### config.mk
export PLATFORM = asap7
export DESIGN_NAME = alien_sprite_renderer
export DESIGN_NICKNAME = d
export VERILOG_FILES = /design/src/rtl/sprite_pkg.sv /design/src/rtl/sprite_row_shifter.sv /design/src/rtl/alien_sprite_renderer.sv
export SDC_FILE = /design/constraint.sdc
export NUM_CORES = 1
export LEC_CHECK = 0
export ABC_AREA = 1
export ABC_CLOCK_PERIOD_IN_PS = 920
export BUFFER_PORTS_ARGS = -buffer_cell BUFx4_ASAP7_75t_R
export CAP_MARGIN = 20
export CORE_ASPECT_RATIO = 0.6
export CORE_MARGIN = 1
export CORE_UTILIZATION = 60
export CORNER = TC
export DETAILED_ROUTE_END_ITERATION = 10
export GPL_ROUTABILITY_DRIVEN = 1
export HOLD_SLACK_MARGIN = 12.0
export PLACE_DENSITY = 0.86
export SLEW_MARGIN = 20
export SYNTH_ARGS = -nofsm -noshare
export SYNTH_HDL_FRONTEND = slang
export SYNTH_SLANG_ARGS = --single-unit
### constraint.sdc
# times in ps, capacitances in fF
create_clock -name clk -period 920 [get_ports clk]
set_input_delay 138 -clock clk [delete_from_list [all_inputs] [get_ports clk]]
set_output_delay 138 -clock clk [all_outputs]
set_load 3 [all_outputs]
### src/rtl/sprite_pkg.sv
// Shared types and constants for the alien sprite renderer.
// Holds sprite geometry, the FSM state encoding and the row bit-reversal helper.
package sprite_pkg;

    localparam int SPRITE_W = 10;
    localparam int SPRITE_H = 10;

    typedef enum logic [1:0] {
        IDLE  = 2'd0,
        FETCH = 2'd1,
        ARMED = 2'd2,
        DRAW  = 2'd3
    } sprite_state_e;

    function automatic logic [9:0] bitrev10(input logic [9:0] v);
        logic [9:0] r;
        for (int i = 0; i < 10; i++) begin
            r[i] = v[9-i];
        end
        return r;
    endfunction

endpackage

### src/rtl/sprite_row_shifter.sv
// Holds one latched sprite row and presents its leftmost pixel on msb.
// Priority: reset/clear, then load, then shift-left.
module sprite_row_shifter
    import sprite_pkg::*;
#(
    parameter int W = SPRITE_W
) (
    input  logic         clk,
    input  logic         reset,
    input  logic         clear,
    input  logic         load,
    input  logic [W-1:0] load_data,
    input  logic         shift_en,
    output logic         msb
);

    logic [W-1:0] sh_q;

    always_ff @(posedge clk) begin
        if (reset || clear) begin
            sh_q <= '0;
        end else if (load) begin
            sh_q <= load_data;
        end else if (shift_en) begin
            sh_q <= {sh_q[W-2:0], 1'b0};
        end
    end

    assign msb = sh_q[W-1];

endmodule

### src/rtl/alien_sprite_renderer.sv
// Fetches one sprite row per scanline during hblank and streams it out as pixel_on.
// Optional ALIEN_FLIP_EN adds a flip_x input that mirrors the sprite horizontally.
module alien_sprite_renderer
    import sprite_pkg::*;
#(
    parameter int SCALE_LOG2 = 1,
    parameter int H_ACTIVE   = 640,
    parameter int V_TOTAL    = 525,
    parameter int COORD_W    = 10
) (
    input  logic                clk,
    input  logic                reset,
    input  logic [COORD_W-1:0]  hpos,
    input  logic [COORD_W-1:0]  vpos,
    input  logic                line_start,
    input  logic                enable,
    input  logic [COORD_W-1:0]  sprite_x,
    input  logic [COORD_W-1:0]  sprite_y,
    output logic [3:0]          rom_row_index,
    input  logic [SPRITE_W-1:0] rom_row_data,
    output logic                pixel_on,
`ifdef ALIEN_FLIP_EN
    input  logic                flip_x,
`endif
    output logic [1:0]          dbg_state
);

    localparam int SCALE = 1 << SCALE_LOG2;
    localparam int SUB_W = (SCALE_LOG2 > 0) ? SCALE_LOG2 : 1;
    localparam int COL_W = $clog2(SPRITE_W);

    localparam logic [COORD_W-1:0] SPAN     = COORD_W'(SPRITE_H << SCALE_LOG2);
    localparam logic [COORD_W-1:0] V_LAST   = COORD_W'(V_TOTAL - 1);
    localparam logic [COORD_W-1:0] H_LIM    = COORD_W'(H_ACTIVE);
    localparam logic [SUB_W-1:0]   SUB_LAST = SUB_W'(SCALE - 1);
    localparam logic [COL_W-1:0]   COL_LAST = COL_W'(SPRITE_W - 1);

    sprite_state_e state_q, state_d;

    logic [COORD_W-1:0] next_line, dy, x_q;
    logic [3:0]         row_sel;
    logic               hit, in_active, flip_in, flip_q;
    logic [SUB_W-1:0]   sub_q;
    logic [COL_W-1:0]   col_q;
    logic               sh_clear, sh_load, sh_shift, sh_msb;
    logic               draw_cyc, sub_wrap, last_cyc;
    logic [SPRITE_W-1:0] load_data;

`ifdef ALIEN_FLIP_EN
    assign flip_in = flip_x;
`else
    assign flip_in = 1'b0;
`endif

    // The row fetched now is for the line after vpos, wrapping at frame end.
    assign next_line = (vpos == V_LAST) ? '0 : vpos + 1'b1;
    assign dy        = next_line - sprite_y;
    assign hit       = enable && (dy < SPAN);
    assign row_sel   = 4'(dy >> SCALE_LOG2);
    assign in_active = hpos < H_LIM;
    assign load_data = flip_q ? bitrev10(rom_row_data) : rom_row_data;
    assign dbg_state = state_q;

    always_ff @(posedge clk) begin
        if (reset) begin
            state_q <= IDLE;
        end else begin
            state_q <= state_d;
        end
    end

    // line_start outranks everything: it aborts any line in progress and re-evaluates.
    always_comb begin
        state_d  = state_q;
        sh_clear = 1'b0;
        sh_load  = 1'b0;
        sh_shift = 1'b0;
        draw_cyc = 1'b0;
        sub_wrap = 1'b0;
        last_cyc = 1'b0;
        if (line_start) begin
            state_d  = hit ? FETCH : IDLE;
            sh_clear = !hit;
        end else begin
            case (state_q)
                IDLE: state_d = IDLE;
                FETCH: begin
                    sh_load = 1'b1;
                    state_d = ARMED;
                end
                ARMED: begin
                    if (in_active && (hpos == x_q)) begin
                        draw_cyc = 1'b1;
                        state_d  = DRAW;
                    end
                end
                DRAW: begin
                    if (in_active) begin
                        draw_cyc = 1'b1;
                    end else begin
                        state_d = IDLE;
                    end
                end
                default: state_d = IDLE;
            endcase
            if (draw_cyc) begin
                sub_wrap = (sub_q == SUB_LAST);
                sh_shift = sub_wrap;
                last_cyc = sub_wrap && (col_q == COL_LAST);
                if (last_cyc) begin
                    state_d = IDLE;
                end
            end
        end
    end

    always_ff @(posedge clk) begin
        if (reset) begin
            x_q           <= '0;
            flip_q        <= 1'b0;
            sub_q         <= '0;
            col_q         <= '0;
            rom_row_index <= '0;
            pixel_on      <= 1'b0;
        end else begin
            pixel_on <= draw_cyc & sh_msb;
            if (line_start) begin
                sub_q <= '0;
                col_q <= '0;
                if (hit) begin
                    x_q           <= sprite_x;
                    flip_q        <= flip_in;
                    rom_row_index <= row_sel;
                end
            end else if (draw_cyc) begin
                if (sub_wrap) begin
                    sub_q <= '0;
                    col_q <= col_q + 1'b1;
                end else begin
                    sub_q <= sub_q + 1'b1;
                end
            end
        end
    end

    sprite_row_shifter #(.W(SPRITE_W)) u_shifter (
        .clk       (clk),
        .reset     (reset),
        .clear     (sh_clear),
        .load      (sh_load),
        .load_data (load_data),
        .shift_en  (sh_shift),
        .msb       (sh_msb)
    );

endmodule

### asap7_excerpts/config.mk
# Excerpt of asap7/config.mk
# The design's config.mk overrides what is set with ?=.
export DONT_USE_CELLS          = *x1p*_ASAP7* *xp*_ASAP7*
export DONT_USE_CELLS          += SDF* ICG*
export IO_PLACER_H             ?= M4
export IO_PLACER_V             ?= M5
export MIN_ROUTING_LAYER       ?= M2
export MIN_CLK_ROUTING_LAYER   ?= M4
export MAX_ROUTING_LAYER       ?= M7
### asap7_excerpts/tech.lef
# Excerpt of asap7/lef/asap7_tech_1x_201209.lef
LAYER M1
  TYPE ROUTING ;
  DIRECTION VERTICAL ;
  PITCH 0.036 ;
  WIDTH 0.018 ;
END M1
LAYER M2
  TYPE ROUTING ;
  DIRECTION HORIZONTAL ;
  WIDTH 0.018 ;
  PITCH 0.045 0.036 ;
END M2
LAYER M3
  TYPE ROUTING ;
  DIRECTION VERTICAL ;
  PITCH 0.036 ;
  WIDTH 0.018 ;
END M3
LAYER M4
  TYPE ROUTING ;
  DIRECTION HORIZONTAL ;
  PITCH 0.048 ;
  WIDTH 0.024 ;
END M4
LAYER M5
  TYPE ROUTING ;
  DIRECTION VERTICAL ;
  PITCH 0.048 ;
  WIDTH 0.024 ;
END M5
LAYER M6
  TYPE ROUTING ;
  DIRECTION HORIZONTAL ;
  PITCH 0.064 ;
  WIDTH 0.032 ;
END M6
LAYER M7
  TYPE ROUTING ;
  DIRECTION VERTICAL ;
  PITCH 0.064 ;
  WIDTH 0.032 ;
  TYPE ROUTING ;
  DIRECTION VERTICAL ;
END M7
# Excerpt of asap7/lef/asap7sc7p5t_28_R_1x_220121a.lef
SITE asap7sc7p5t
  CLASS CORE ;
  SIZE 0.054 BY 0.270 ;
END asap7sc7p5t
### asap7_excerpts/setRC.tcl
# Excerpt of asap7/setRC.tcl
# Resistance in kohm and capacitance in fF, per um of wire. Final timing uses extracted values instead.
set_layer_rc -layer M2 -resistance 4.62311E-02 -capacitance 1.84542E-01
set_layer_rc -layer M3 -resistance 3.63251E-02 -capacitance 1.53955E-01
set_layer_rc -layer M4 -resistance 2.03083E-02 -capacitance 1.89434E-01
set_layer_rc -layer M5 -resistance 1.93005E-02 -capacitance 1.71593E-01
set_layer_rc -layer M6 -resistance 1.18619E-02 -capacitance 1.76146E-01
set_layer_rc -layer M7 -resistance 1.25311E-02 -capacitance 1.47030E-01
set_wire_rc -signal -resistance 3.23151E-02 -capacitance 1.73323E-01
set_wire_rc -clock -resistance 5.13971E-02 -capacitance 1.44549E-01
### asap7_excerpts/cells.lib
/* Excerpt of the cell library that the flow read, with its values unchanged. It holds, for a
   selection of cell families, the type with the most instances after synthesis (run 1). It also
   covers part of the worst setup path after synthesis (run 1). Some of that path's arcs have their
   delay table, in full. Where several tables fit an arc's edges, the slowest sets its delay; tables
   that set no delay on this path are left out. All files have the units and conditions of the
   first. Other cells, attributes and tables are omitted. */
/* asap7/lib/NLDM/asap7sc7p5t_AO_RVT_TT_nldm_211120.lib.gz */
library (asap7sc7p5t_AO_RVT_TT_nldm_211120) {
  delay_model : table_lookup;
  capacitive_load_unit (1,ff);
  leakage_power_unit : "1pW";
  time_unit : "1ps";
  voltage_unit : "1V";
  input_threshold_pct_fall : 50;
  input_threshold_pct_rise : 50;
  nom_temperature : 25;
  nom_voltage : 0.7;
  output_threshold_pct_fall : 50;
  output_threshold_pct_rise : 50;
  slew_lower_threshold_pct_fall : 10;
  slew_lower_threshold_pct_rise : 10;
  slew_upper_threshold_pct_fall : 90;
  slew_upper_threshold_pct_rise : 90;
  operating_conditions (PVT_0P7V_25C) {
    process : 1;
    temperature : 25;
    voltage : 0.7;
  }
  cell (AOI21x1_ASAP7_75t_R) {
    area : 0.11664;
    leakage_power () {
      value : 126.959;
    }
    pin (Y) {
      direction : output;
      function : "(!A1 * !B) + (!A2 * !B)";
    }
    pin (A1) {
      direction : input;
      capacitance : 1.11252;
      rise_capacitance : 1.09883;
      fall_capacitance : 1.11252;
    }
    pin (A2) {
      direction : input;
      capacitance : 0.963289;
      rise_capacitance : 0.963289;
      fall_capacitance : 0.962465;
    }
    pin (B) {
      direction : input;
      capacitance : 1.13437;
      rise_capacitance : 1.13437;
      fall_capacitance : 1.1324;
    }
  }
}
/* asap7/lib/NLDM/asap7sc7p5t_INVBUF_RVT_TT_nldm_220122.lib.gz */
library (asap7sc7p5t_INVBUF_RVT_TT_nldm_211120) {
  cell (INVx1_ASAP7_75t_R) {
    area : 0.04374;
    leakage_power () {
      value : 51.1588;
    }
    pin (Y) {
      direction : output;
      function : "!A";
    }
    pin (A) {
      direction : input;
      capacitance : 0.619928;
      rise_capacitance : 0.619928;
      fall_capacitance : 0.619647;
    }
  }
}
/* asap7/lib/NLDM/asap7sc7p5t_OA_RVT_TT_nldm_211120.lib.gz */
library (asap7sc7p5t_OA_RVT_TT_nldm_211120) {
  lu_table_template (delay_template_7x7_x1) {
    variable_1 : input_net_transition;
    variable_2 : total_output_net_capacitance;
  }
  cell (OAI21x1_ASAP7_75t_R) {
    area : 0.11664;
    pin (Y) {
      direction : output;
      function : "(!A1 * !A2) + (!B)";
      timing () {
        related_pin : "A2";
        timing_sense : negative_unate;
        timing_type : combinational;
        cell_fall (delay_template_7x7_x1) {
          index_1 ("5, 10, 20, 40, 80, 160, 320");
          index_2 ("0.72, 1.44, 2.88, 5.76, 11.52, 23.04, 46.08");
          values ( \
            "7.93771, 10.0274, 14.1564, 22.3488, 38.6922, 71.3622, 136.674", \
            "9.15038, 11.2579, 15.4091, 23.6117, 39.9646, 72.624, 137.934", \
            "11.1191, 13.4981, 17.8524, 26.0543, 42.4635, 75.1129, 140.378", \
            "14.0621, 16.9359, 21.9755, 30.9006, 47.2554, 79.7916, 145.194", \
            "17.9028, 21.7487, 28.0838, 38.6772, 56.7831, 89.4328, 155.082", \
            "22.6691, 27.8013, 36.4449, 50.1675, 72.1214, 108.749, 174.267", \
            "28.2211, 35.3071, 47.0391, 65.5644, 94.2023, 138.655, 212.516" \
          );
        }
      }
    }
    pin (A1) {
      direction : input;
      capacitance : 1.1124;
      rise_capacitance : 1.1124;
      fall_capacitance : 1.09705;
    }
    pin (A2) {
      direction : input;
      capacitance : 0.952497;
      rise_capacitance : 0.952497;
      fall_capacitance : 0.952422;
    }
    pin (B) {
      direction : input;
      capacitance : 1.25069;
      rise_capacitance : 1.24855;
      fall_capacitance : 1.25069;
    }
  }
}
/* asap7/lib/NLDM/asap7sc7p5t_SIMPLE_RVT_TT_nldm_211120.lib.gz */
library (asap7sc7p5t_SIMPLE_RVT_TT_nldm_211120) {
  lu_table_template (delay_template_7x7_x1) {
    variable_1 : input_net_transition;
    variable_2 : total_output_net_capacitance;
  }
  cell (NAND2x1_ASAP7_75t_R) {
    area : 0.08748;
    leakage_power () {
      value : 91.2355;
    }
    pin (Y) {
      direction : output;
      function : "(!A) + (!B)";
    }
    pin (A) {
      direction : input;
      capacitance : 0.990183;
      rise_capacitance : 0.990183;
      fall_capacitance : 0.953971;
    }
    pin (B) {
      direction : input;
      capacitance : 0.990331;
      rise_capacitance : 0.988843;
      fall_capacitance : 0.990331;
    }
  }
  cell (NOR3x1_ASAP7_75t_R) {
    area : 0.16038;
    pin (Y) {
      direction : output;
      function : "(!A * !B * !C)";
      timing () {
        related_pin : "C";
        timing_sense : negative_unate;
        timing_type : combinational;
        cell_fall (delay_template_7x7_x1) {
          index_1 ("5, 10, 20, 40, 80, 160, 320");
          index_2 ("0.72, 1.44, 2.88, 5.76, 11.52, 23.04, 46.08");
          values ( \
            "11.7411, 14.3339, 19.2922, 28.8843, 47.8116, 85.3838, 160.303", \
            "13.4164, 16.0082, 21.0258, 30.6595, 49.614, 87.1854, 162.123", \
            "16.862, 19.4781, 24.4035, 34.028, 52.8064, 90.4229, 165.378", \
            "22.7289, 25.9402, 31.5475, 41.219, 59.9413, 97.4665, 172.352", \
            "30.9844, 35.3639, 42.6859, 54.9793, 74.7082, 112.016, 186.539", \
            "42.6988, 48.478, 58.1734, 74.6701, 100.455, 141.363, 215.753", \
            "59.802, 67.2251, 80.3702, 102.63, 137.595, 191.352, 274.536" \
          );
        }
      }
    }
    pin (A) {
      direction : input;
      capacitance : 1.31584;
      rise_capacitance : 1.31584;
      fall_capacitance : 1.31276;
    }
    pin (B) {
      direction : input;
      capacitance : 1.27821;
      rise_capacitance : 1.22697;
      fall_capacitance : 1.27821;
    }
    pin (C) {
      direction : input;
      capacitance : 1.2352;
      rise_capacitance : 1.17855;
      fall_capacitance : 1.2352;
    }
  }
  cell (XOR2x2_ASAP7_75t_R) {
    area : 0.16038;
    pin (Y) {
      direction : output;
      function : "(A * !B) + (!A * B)";
      timing () {
        related_pin : "A";
        timing_sense : negative_unate;
        timing_type : combinational;
        when : "B";
        cell_rise (delay_template_7x7_x1) {
          index_1 ("5, 10, 20, 40, 80, 160, 320");
          index_2 ("1.44, 2.88, 5.76, 11.52, 23.04, 46.08, 92.16");
          values ( \
            "32.1664, 35.9781, 42.4961, 54.3811, 77.389, 123.055, 214.219", \
            "33.7981, 37.603, 44.1245, 56.008, 79.0165, 124.686, 215.851", \
            "37.0541, 40.8184, 47.3287, 59.2474, 82.2672, 127.932, 219.091", \
            "42.2355, 46.0374, 52.5525, 64.4496, 87.4534, 133.127, 224.293", \
            "49.7168, 53.4988, 60.0022, 71.8853, 94.9062, 140.581, 231.742", \
            "60.4818, 64.2792, 70.7983, 82.6947, 105.759, 151.316, 242.581", \
            "75.8531, 79.6903, 86.2592, 98.2232, 121.258, 166.924, 257.978" \
          );
        }
      }
    }
    pin (A) {
      direction : input;
      capacitance : 0.920837;
      rise_capacitance : 0.839147;
      fall_capacitance : 0.920837;
    }
    pin (B) {
      direction : input;
      capacitance : 0.972031;
      rise_capacitance : 0.972031;
      fall_capacitance : 0.964337;
    }
  }
}
# The excerpt's cells in the synthesized netlist (run 1)
# synth_cell_usage
lib_cell,count,area_um2
INVx1,58,2.537
AOI21x1,49,5.715
NAND2x1,42,3.674
OAI21x1,28,3.266
XOR2x2,17,2.726
NOR3x1,2,0.321
types not in the excerpt (30),169,26.025
total,365,44.265

# Worst setup path after synthesis (run 1), arc by arc
# No wires, ideal clock.
# synth_path_start
path_kind,input-to-reg
port_arrival_ps,138.0
# synth_arcs
lib_cell,pins,edge_in_out,input_transition_ps,fanout,load_cap_fF,arc_delay_ps
INVx1,A->Y,fall->rise,0.0,3,2.55,12.5
NOR2x1,B->Y,rise->fall,24.3,3,2.03,18.1
AND2x2,B->Y,fall->fall,19.7,3,3.18,27.9
AOI21x1,A1->Y,fall->rise,15.6,2,1.97,17.5
NOR2x1,B->Y,rise->fall,26.8,1,1.49,16.7
FAx1,CI->CON,fall->rise,17.6,2,1.83,31.3
INVx1,A->Y,rise->fall,53.3,2,1.67,21.0
AOI21x1,B->Y,fall->rise,23.4,2,1.93,20.8
AOI21x1,A2->Y,rise->fall,26.4,2,1.87,15.8
XOR2x2,A->Y,fall->rise,20.7,3,3.08,41.4
INVx1,A->Y,rise->fall,20.0,1,1.01,11.4
NOR2x1,B->Y,fall->rise,12.1,1,1.18,12.2
NOR3x1,C->Y,rise->fall,15.8,1,2.64,22.2
NAND3x2,A->Y,fall->rise,28.7,5,5.01,25.9
BUFx6f,A->Y,rise->rise,35.8,10,9.52,28.9
OAI21x1,A2->Y,rise->fall,18.8,1,1.11,12.2
AOI21x1,A1->Y,fall->rise,20.1,1,0.56,12.4
# synth_capture
arrival_ps,486.3
required_ps,898.5
setup_slack_ps,412.2

==> results of run 1 <==
## flip-flops by register name, summed over array words and instances (netlist names)
| signal | cells |
|---|---|
| col_q | 4 |
| pixel_on | 1 |
| x_q | 10 |
| u_shifter.sh_q | 10 |
| rom_row_index | 4 |
| sub_q | 1 |
| dbg_state | 2 |
## cell usage in the layout, fill, tap and decap left out, types with 2 or more instances in the layout
| cell | instances |
|---|---|
| AND2x2 | 5 |
| AND3x1 | 8 |
| AO21x1 | 6 |
| AO221x1 | 7 |
| AOI21x1 | 49 |
| BUFx4 | 65 |
| DFFHQNx1 | 32 |
| INVx1 | 58 |
| INVx2 | 2 |
| MAJx2 | 2 |
| NAND2x1 | 42 |
| NAND2x2 | 6 |
| NAND3x1 | 22 |
| NAND3x2 | 2 |
| NOR2x1 | 35 |
| NOR2x2 | 2 |
| NOR3x1 | 2 |
| NOR3x2 | 2 |
| OA211x2 | 3 |
| OA21x2 | 6 |
| OAI21x1 | 28 |
| OR2x2 | 2 |
| XNOR2x2 | 7 |
| XOR2x2 | 17 |
## cell type report
| type | count | area share |
|---|---|---|
| Clock inverter | 1 | 0.00142 |
| Tap cell | 48 | 0.0272 |
| Multi-Input combinational cell | 262 | 0.604 |
| Clock buffer | 7 | 0.0153 |
| Timing Repair Buffer | 60 | 0.119 |
| Sequential cell | 32 | 0.181 |
| Inverter | 60 | 0.0515 |
## routing by layer
layer / global-route usage / share of wire
M7: 0 / 0
M2: 0.210 / 0.42
M4: 0.0259 / 0.11
M5: 0.0263 / 0.040
M6: 0 / 0
M3: 0.146 / 0.43
## worst reg2reg max path: cells and delay by family, from the launching register on
family,cells,stage delay [ps]
and+or+nand+nor,7,186
AOI/OAI and AO/OA,4,107
DFF,1,52
buffers and inverters,1,18
## kinds of logic after synthesis
logic type / count (synthesis)
buffers and inverters: 71
AND/OR/NAND/NOR: 132
XOR/XNOR: 26
AO/OA/AOI/OAI: 101
adder cells (fa/ha/maj): 3
flip-flops: 32
## worst min path at each step
stage	from	endpoint
6_report	u_shifter.sh_q[9]	pixel_on
2_1_floorplan	u_shifter.sh_q[9]	pixel_on
4_1_cts	u_shifter.sh_q[9]	pixel_on
3_5_place_dp	rom_row_index[0]	rom_row_index[0]
3_3_place_gp	rom_row_index[3]	rom_row_index[3]
5_1_grt	u_shifter.sh_q[9]	pixel_on
## through the flow
| step | total power [mW] | cells | cell area [um2] | setup WS (ps) |
|---|---|---|---|---|
| after floorplan | 0.0754 | 365 | 44.3 | 412 |
| after CTS | 0.114 | 470 | 51.5 | 388 |
| after global placement | 0.0849 | 462 | 50.6 | 341 |
| final | 0.114 | 470 | 51.5 | 388 |
| after global routing | 0.117 | 470 | 51.5 | 368 |
| after detailed placement | 0.0854 | 462 | 50.6 | 335 |
## where the power goes
part	switching [mW]	internal [mW]
sequential	0.000245	0.0416
clock	0.0141	0.0158
combinational	0.0241	0.0176
==> results.py, run 1 <==
metrics = {
    "status": {
        "outcome": "finished, final reports clean",
    },
    "yosys": {
        "synth_top_area_frac": 0.211,
        "async_reset_ff_frac": 0,
        "synthesis.nets": 420,
        "synth.most_common_cell": "INVx1",
        "synthTopCellsByArea": "DFFHQNx1 21%, AOI21x1 13%, NAND2x1 8.3%",
        "yosys_warnings": 1,
        "synth_top_area_cell": "DFFHQNx1",
        "ys_ff_latch": 32,
        "synth_seq_area_share": 0.211,
        "ys_types": 36,
        "synth-compound-area-share": 0.267,
        "netlist_area_um2": 44.3,
        "synth_fa_ha_area_frac": 0.0105,
        "netlist_instances": 365,
        "ys_top_cells_by_count": "58 x INVx1, 49 x AOI21x1, 42 x NAND2x1, 35 x NOR2x1, 32 x DFFHQNx1",
        "avgSynthCellArea_um2": 0.121,
        "synth-main-ff-cell": "DFFHQNx1",
        "synth_xor_area_frac": 0.0949,
        "yosys.area_share.simple": 0.331,
        "synth_comb_area_leader": "simple AND/OR/NAND/NOR gates",
    },
    "pwr": {
        "p_per_area_mw_per_mm2": 2200,
        "ir_drop_mv": 1.38,
        "p_leak_nw": 41.2,
    },
    "clocking": {
        "cts_tree": "built",
        "cts_inserted_buffers": 5,
        "clock_latency_ps": 54,
        "clk_pin_slew_worst_paths_ps": 21,
        "cts.sinks": 32,
        "cts-htree-levels": 2,
        "post_cts_resized": 0,
        "clockBufferDepth": 2,
        "cts_root_buf": "BUFx4",
        "postCtsSetupBuffers": 0,
        "cts_hold_buffers": 0,
    },
    "floorplanning": {
        "num_rows": 24,
        "fp.coreArea_um2": 71.4,
        "dieArea_um2": 113,
        "fp.dieH_um": 8.65,
        "start_util": 0.620,
        "io_pins": 61,
        "die_w_um": 13.1,
    },
    "final_layout": {
        "multiInputGateArea_um2": 31.1,
        "antenna_cells": 0,
        "final_nets": 476,
        "fin_util": 0.721,
        "fill_cells": 388,
        "final-seq-area_um2": 9.33,
        "area_delta_synth_final_pct": 16.3,
        "layout-drive-gt1-share": 0.294,
    },
    "critical_path": {
        "startpoint": "vpos[0]",
        "path_common_cell": "AOI21x1",
        "path_buf_inv": 2,
        "r2r-start": "x_q[7]",
        "start_kind": "input pin",
        "slowest_stage": "NAND2x2",
        "path_class": "in -> reg",
        "crit_end": "u_shifter.sh_q[6]",
        "worstPathCellList": "BUFx4 -> NOR2x1 -> NAND2x1 -> NOR2x1 -> AOI21x1 -> NOR2x1 -> FAx1 -> INVx1 -> AOI21x1 -> AOI21x1 -> XOR2x2 -> OAI21x1 -> NAND3x1 -> NOR3x2 -> NAND2x2 -> AOI21x1",
        "rrSetupSlack_ps": 541,
        "cp_max_fo": 15,
        "r2r-end": "u_shifter.sh_q[9]",
        "crit_path_end_kind": "register",
        "cp.depth": 16,
        "critical_path.max_stage_delay_ps": 61,
        "reg2regPathDepth": 12,
        "path_delay_family": "simple AND/OR/NAND/NOR gates",
        "cp.arrival_ps": 577,
        "critPathRequiredTime_ps": 965,
    },
    "run": {
        "max_cap_violations": 0,
    },
    "route": {
        "wl_per_cell_um": 1.55,
        "dr_wl_m3_um": 315,
        "drtIter0Drc": 31,
        "wl_m4_um": 80,
        "viasPerCell": 6.59,
        "ant_nets": 0,
        "firstDrtPassIters": 2,
        "drc_errors": 0,
        "dr_total_vias": 3095,
        "routed_wl_um": 729,
        "drt-m2-wl_um": 303,
    },
    "sta": {
        "period_needed_ps": 532,
        "rsz0062_at_grt": "false",
        "relSlewSlack": 0.392,
        "holdWs_ps": 61.4,
        "fin_worst_skew_ps": 3.55,
        "layout_worst_path_cycle_share": 0.578,
        "max_freq_mhz": 1880,
        "tns_ps": 0,
        "tightest_slew_ps": 195,
        "setup_viol": 0,
        "final_max_slew_viol_count": 0,
        "hold_viol": 0,
    },
    "place": {
        "port_buffers": 60,
        "place_congestion": 0.516,
        "hpwl_um": 632,
    },
    "global_routing": {
        "grt_pass1_vias": 2887,
        "grt_max_degree": 18,
        "gr-total-overflow": 0,
        "track_usage": 0.0831,
        "grt_pass1_wl_um": 1260,
    },
    "hold_path": {
        "whs_path_depth": 2,
        "hold_path_class": "reg -> reg",
    },
}
Note: power is estimated with default switching activity, not from simulation.
==> inputs of run 2 (changes only) <==
Settings changed: ABC_CLOCK_PERIOD_IN_PS 920 to 452, CORE_UTILIZATION 60 to 52, PLACE_DENSITY 0.86 to 0.79.
Clock period 920 ps to 452 ps, I/O delays scaled along.
==> run 2 against run 1 <==
  * Total power grew 130%
  * First-iteration DRC count is 90% higher
  * Global-route usage fell by 0.51 points
  * Sequential share of layout area is 0.71 points lower
  * Non-clock buffer count up 17
  * Sequential power is 100% higher
  * Design area up 4.0%
  * Worst setup slack got worse by 340 ps
  * Clock power increased to 2.8 times the previous value
  * Highest routed layer unchanged
==> results.py, run 2 (synthesized netlist as in run 1, its figures left out) <==
metrics = {
    "place": {
        "placed_area_um2": 52.4,
        "port_buffers": 60,
        "place_congestion": 0.537,
        "hpwl_um": 671,
    },
    "hold_path": {
        "hold_end": "x_q[1]",
        "whs_path_depth": 2,
        "worstHoldStart": "reset",
        "hold_path_class": "in -> reg",
    },
    "pwr": {
        "p_leak_nw": 44.4,
        "p_per_area_mw_per_mm2": 4780,
        "ir_drop_mv": 1.82,
    },
    "clocking": {
        "postCtsSetupBuffers": 0,
        "clk_pin_slew_worst_paths_ps": 23,
        "cts_hold_buffers": 0,
        "cts_inserted_buffers": 5,
        "post_cts_resized": 0,
        "clock_latency_ps": 55,
        "cts-htree-levels": 2,
        "cts_tree": "built",
        "cts.sinks": 32,
        "cts_root_buf": "BUFx4",
        "clockBufferDepth": 2,
    },
    "route": {
        "firstDrtPassIters": 3,
        "drtIter0Drc": 59,
        "wl_per_cell_um": 1.55,
        "drc_errors": 0,
        "viasPerCell": 6.39,
        "dr_wl_m3_um": 335,
        "routed_wl_um": 762,
        "ant_nets": 0,
        "wl_m4_um": 54,
        "drt-m2-wl_um": 336,
        "dr_total_vias": 3139,
    },
    "floorplanning": {
        "die_w_um": 13.9,
        "start_util": 0.531,
        "fp.coreArea_um2": 83.4,
        "dieArea_um2": 127,
        "num_rows": 26,
        "io_pins": 61,
        "fp.dieH_um": 9.15,
    },
    "final_layout": {
        "final_cell_mix": "65 x BUFx4, 58 x INVx1, 49 x AOI21x1",
        "final_cell_area_um2": 53.6,
        "area_delta_synth_final_pct": 21.0,
        "layout-drive-gt1-share": 0.321,
        "final_nets": 493,
        "fin_util": 0.642,
        "antenna_cells": 0,
        "final_common_cell": "BUFx4",
        "fill_cells": 465,
        "reg.largest.list": "u_shifter.sh_q: 10 flops, x_q: 10 flops",
    },
    "sta": {
        "rsz0062_at_grt": "false",
        "period_needed_ps": 403,
        "setup_viol": 0,
        "layout_worst_path_cycle_share": 0.892,
        "tightest_slew_ps": 141,
        "hold_viol": 0,
        "relSlewSlack": 0.558,
        "tns_ps": 0,
        "max_freq_mhz": 2480,
        "final_max_slew_viol_count": 0,
        "fin_worst_skew_ps": 3.65,
    },
    "critical_path": {
        "slowest_stage": "NAND3x2",
        "start_kind": "input pin",
        "cp_max_fo": 14,
        "reg2regPathDepth": 12,
        "critPathRequiredTime_ps": 492,
        "cp.arrival_ps": 443,
        "path_buf_inv": 3,
        "crit_path_end_kind": "register",
        "critical_path.max_stage_delay_ps": 47,
        "rrSetupSlack_ps": 82,
        "path_delay_family": "simple AND/OR/NAND/NOR gates",
        "r2r-end": "u_shifter.sh_q[2]",
        "worstPathCellList": "BUFx4 -> NOR2x1 -> NAND2x1 -> NOR2x1 -> AOI21x1 -> NOR2x1 -> FAx1 -> INVx1 -> AOI21x1 -> AOI21x1 -> XOR2x2 -> INVx1 -> NOR2x1 -> NOR3x1 -> NAND3x2 -> OAI21x1 -> AOI21x1",
        "path_class": "in -> reg",
        "r2r-start": "x_q[7]",
    },
    "global_routing": {
        "grt_use_m3": 0.139,
        "gr-total-overflow": 0,
        "track_usage": 0.0780,
        "grt_pass1_wl_um": 1330,
        "grt_pass1_vias": 3103,
        "grt_use_m4": 0.0215,
        "grt_max_degree": 17,
        "m2_usage": 0.189,
        "grt-busiest-layer": "M2",
    },
    "status": {
        "outcome": "finished, final reports clean",
    },
    "run": {
        "max_cap_violations": 0,
    },
}
run 2: cell count changes in the layout (fill, tap and decap cells not counted), sizes merged:
| cell | delta |
|---|---|
| BUF | +17 |
run 2: area by class of cell:
class	instances	area [um2]	share of cell area
multi-input cells	262	31.1	0.581
inverters	60	2.65	0.0495
flip-flops and latches	32	9.33	0.174
well taps	52	1.52	0.0283
clock buffers	7	1.15	0.0215
clock inverters	1	0.0729	0.00136
repair buffers	77	7.73	0.144
run 2: routing by layer:
| layer | up-vias | part of all wire |
|---|---|---|
| M1 | 1328 | - |
| M2 | 1650 | 0.44 |
| M3 | 133 | 0.44 |
| M4 | 28 | 0.071 |
| M5 | 0 | 0.049 |
| M6 | 0 | 0 |
| M7 | - | 0 |
run 2: through the flow:
stage	setup slack, ps	instances	hold WS (ps)	total power, mW
6_report	49.0	491	43.1	0.256
5_1_grt	29.5	491	43.1	0.263
4_1_cts	47.4	491	43.5	0.257
3_5_place_dp	-14.4	483	64.3	0.177
3_3_place_gp	-8.90	483	63.0	0.176
2_1_floorplan	14.4	365	60.7	0.154
run 2: report_power, final:
part / total, mW / switching [mW] / internal, mW
combinational: 0.0881 / 0.0496 / 0.0384
clock: 0.0831 / 0.0310 / 0.0520
sequential: 0.0851 / 0.000490 / 0.0846
run 2: worst max-delay path by stage:
| stage | startpoint | end | cells after the start |
|---|---|---|---|
| global route | vpos[8] | x_q[8] | 17 |
| floorplan | vpos[9] | x_q[2] | 17 |
| global placement | vpos[8] | x_q[4] | 17 |
| finish | vpos[8] | rom_row_index[2] | 17 |
| detailed placement | vpos[8] | x_q[8] | 17 |
| CTS | vpos[8] | rom_row_index[2] | 17 |
run 2: worst reg2reg max path, stage by stage (launching register included):
cell and delay [ps]:
DFFHQNx1 52, INVx1 19, AND2x2 25, OA21x2 23, AND3x1 16, NAND2x1 16
AOI211x1 33, NAND2x1 29, NOR2x1 34, NOR2x1 46, INVx1 23, OA21x2 30
AOI21x1 12
==> inputs of run 3 (changes only) <==
Settings changed: ABC_CLOCK_PERIOD_IN_PS 452 to 393, CORE_UTILIZATION 52 to 58, PLACE_DENSITY 0.79 to 0.83.
Clock period 452 ps to 393 ps, I/O delays scaled along.
==> run 3 against run 2 <==
  * Sequential cell count did not move
  * Worst hold slack got worse by 8.4 ps
  * Non-clock buffer count rose by 35
  * Cell count rose by 6.3%
  * Highest routed layer unchanged
==> results.py, run 3 (synthesized netlist as in run 1, its figures left out) <==
metrics = {
    "final_layout": {
        "layout-drive-gt1-share": 0.382,
        "final_cell_mix": "65 x BUFx4, 56 x INVx1, 49 x AOI21x1",
        "final_common_cell": "BUFx4",
        "final_cell_area_um2": 57.0,
        "antenna_cells": 0,
        "area_delta_synth_final_pct": 28.8,
        "finalNonFillerCells": 522,
        "reg.largest.list": "u_shifter.sh_q: 10 flops, x_q: 10 flops",
        "final_nets": 528,
    },
    "floorplanning": {
        "start_util": 0.608,
        "dieArea_um2": 116,
        "fp.coreArea_um2": 72.8,
        "io_pins": 61,
        "fp.dieH_um": 8.77,
        "die_w_um": 13.3,
        "num_rows": 24,
    },
    "pwr": {
        "p_total_mw": 0.310,
        "ir_drop_mv": 3.61,
        "p_per_area_mw_per_mm2": 5440,
        "p_leak_nw": 49.8,
    },
    "route": {
        "wl_per_cell_um": 1.61,
        "drt-m2-wl_um": 332,
        "dr_total_vias": 3403,
        "wl_m4_um": 76,
        "viasPerCell": 6.52,
        "ant_nets": 0,
        "firstDrtPassIters": 2,
        "drc_errors": 0,
        "routed_wl_um": 839,
        "dr_wl_m3_um": 396,
        "drtIter0Drc": 33,
    },
    "critical_path": {
        "r2r-end": "col_q[3]",
        "r2r-start": "x_q[7]",
        "reg2regPathDepth": 13,
        "cp_max_fo": 11,
        "cp.arrival_ps": 426,
        "rrSetupSlack_ps": 40,
        "path_class": "in -> reg",
        "start_kind": "input pin",
        "critPathRequiredTime_ps": 440,
        "crit_path_end_kind": "register",
    },
    "sta": {
        "layout_setup_ws_ps": 14.5,
        "rsz0062_at_grt": "false",
        "hold_viol": 0,
        "tightest_slew_ps": 88.6,
        "max_freq_mhz": 2640,
        "setup_viol": 0,
        "relSlewSlack": 0.723,
        "fin_worst_skew_ps": 4.31,
        "layout_worst_path_cycle_share": 0.963,
        "final_max_slew_viol_count": 0,
        "tns_ps": 0,
        "period_needed_ps": 378,
    },
    "clocking": {
        "clk_pin_slew_worst_paths_ps": 23,
        "cts_tree": "built",
        "post_cts_resized": 0,
        "cts_hold_buffers": 0,
        "postCtsSetupBuffers": 0,
        "cts_inserted_buffers": 5,
        "cts_root_buf": "BUFx4",
        "clock_latency_ps": 56,
        "cts-htree-levels": 2,
        "cts.sinks": 32,
        "clockBufferDepth": 2,
    },
    "global_routing": {
        "track_usage": 0.0922,
        "grt_pass1_vias": 3332,
        "grt_pass1_wl_um": 1420,
        "gr-total-overflow": 0,
        "grt_max_degree": 17,
    },
    "place": {
        "hpwl_um": 716,
        "placed_area_um2": 55.8,
        "dp_slack_ps": -47.6,
        "port_buffers": 60,
        "dp_cells": 514,
        "place_congestion": 0.554,
    },
    "run": {
        "max_cap_violations": 0,
    },
    "hold_path": {
        "hold_path_class": "in -> reg",
        "worstHoldStart": "sprite_x[6]",
        "whs_path_depth": 3,
        "hold_end": "x_q[6]",
    },
    "status": {
        "outcome": "finished, final reports clean",
    },
}
run 3: cell type report:
class | instances | area (um2)
multi-input combinational | 262 | 31.4
fill | 354 | 15.8
timing repair buffer | 112 | 11.0
sequential | 32 | 9.33
inverter | 60 | 2.68
tap | 48 | 1.40
clock buffer | 7 | 1.15
clock inverter | 1 | 0.0729
run 3: how the worst max path moves through the flow:
stage,from,endpoint,slack (ps),depth (start not counted)
detailed placement,vpos[0],rom_row_index[2],-48,19
global placement,vpos[0],x_q[6],-39,18
CTS,vpos[0],dbg_state[0],14,18
global route,vpos[0],x_q[2],0.5,19
floorplan,vpos[0],x_q[2],-33,17
finish,vpos[0],u_shifter.sh_q[4],15,16
run 3: where the power goes:
part / leakage [nW] / switching [mW] / internal, mW
Combinational: 41.0 / 0.0606 / 0.0552
Sequential: 7.01 / 0.000577 / 0.0972
Clock: 1.70 / 0.0366 / 0.0598
Total: 49.8 / 0.0978 / 0.212
run 3: layer usage:
metal / vias to the layer above / share of wire / global-route usage
M2: 1795 / 0.40 / 0.217
M6: 0 / 0 / 0
M7: - / 0 / 0
M4: 32 / 0.091 / 0.0207
M3: 178 / 0.47 / 0.180
M1: 1398 / - / -
M5: 0 / 0.039 / 0.0291
run 3: metrics by stage:
stage / hold WS [ps] / utilization
6_report: 34.8 / 0.783
5_1_grt: 33.9 / 0.783
4_1_cts: 35.0 / 0.783
3_5_place_dp: 63.4 / 0.767
3_3_place_gp: 62.7 / 0.767
2_1_floorplan: 60.7 / -
run 3: critical path, cell delays in order:
cell,delay [ps]
BUFx4,24
NOR2x2,14
NAND2x1,15
NOR2x1,16
AOI21x1,18
NOR2x1,19
FAx1,29
INVx1,21
AOI21x1,21
AOI21x1,18
XOR2x2,43
OAI21x1,15
NAND3x1,25
NOR3x2,25
NAND2x2,43
AOI21x1,18
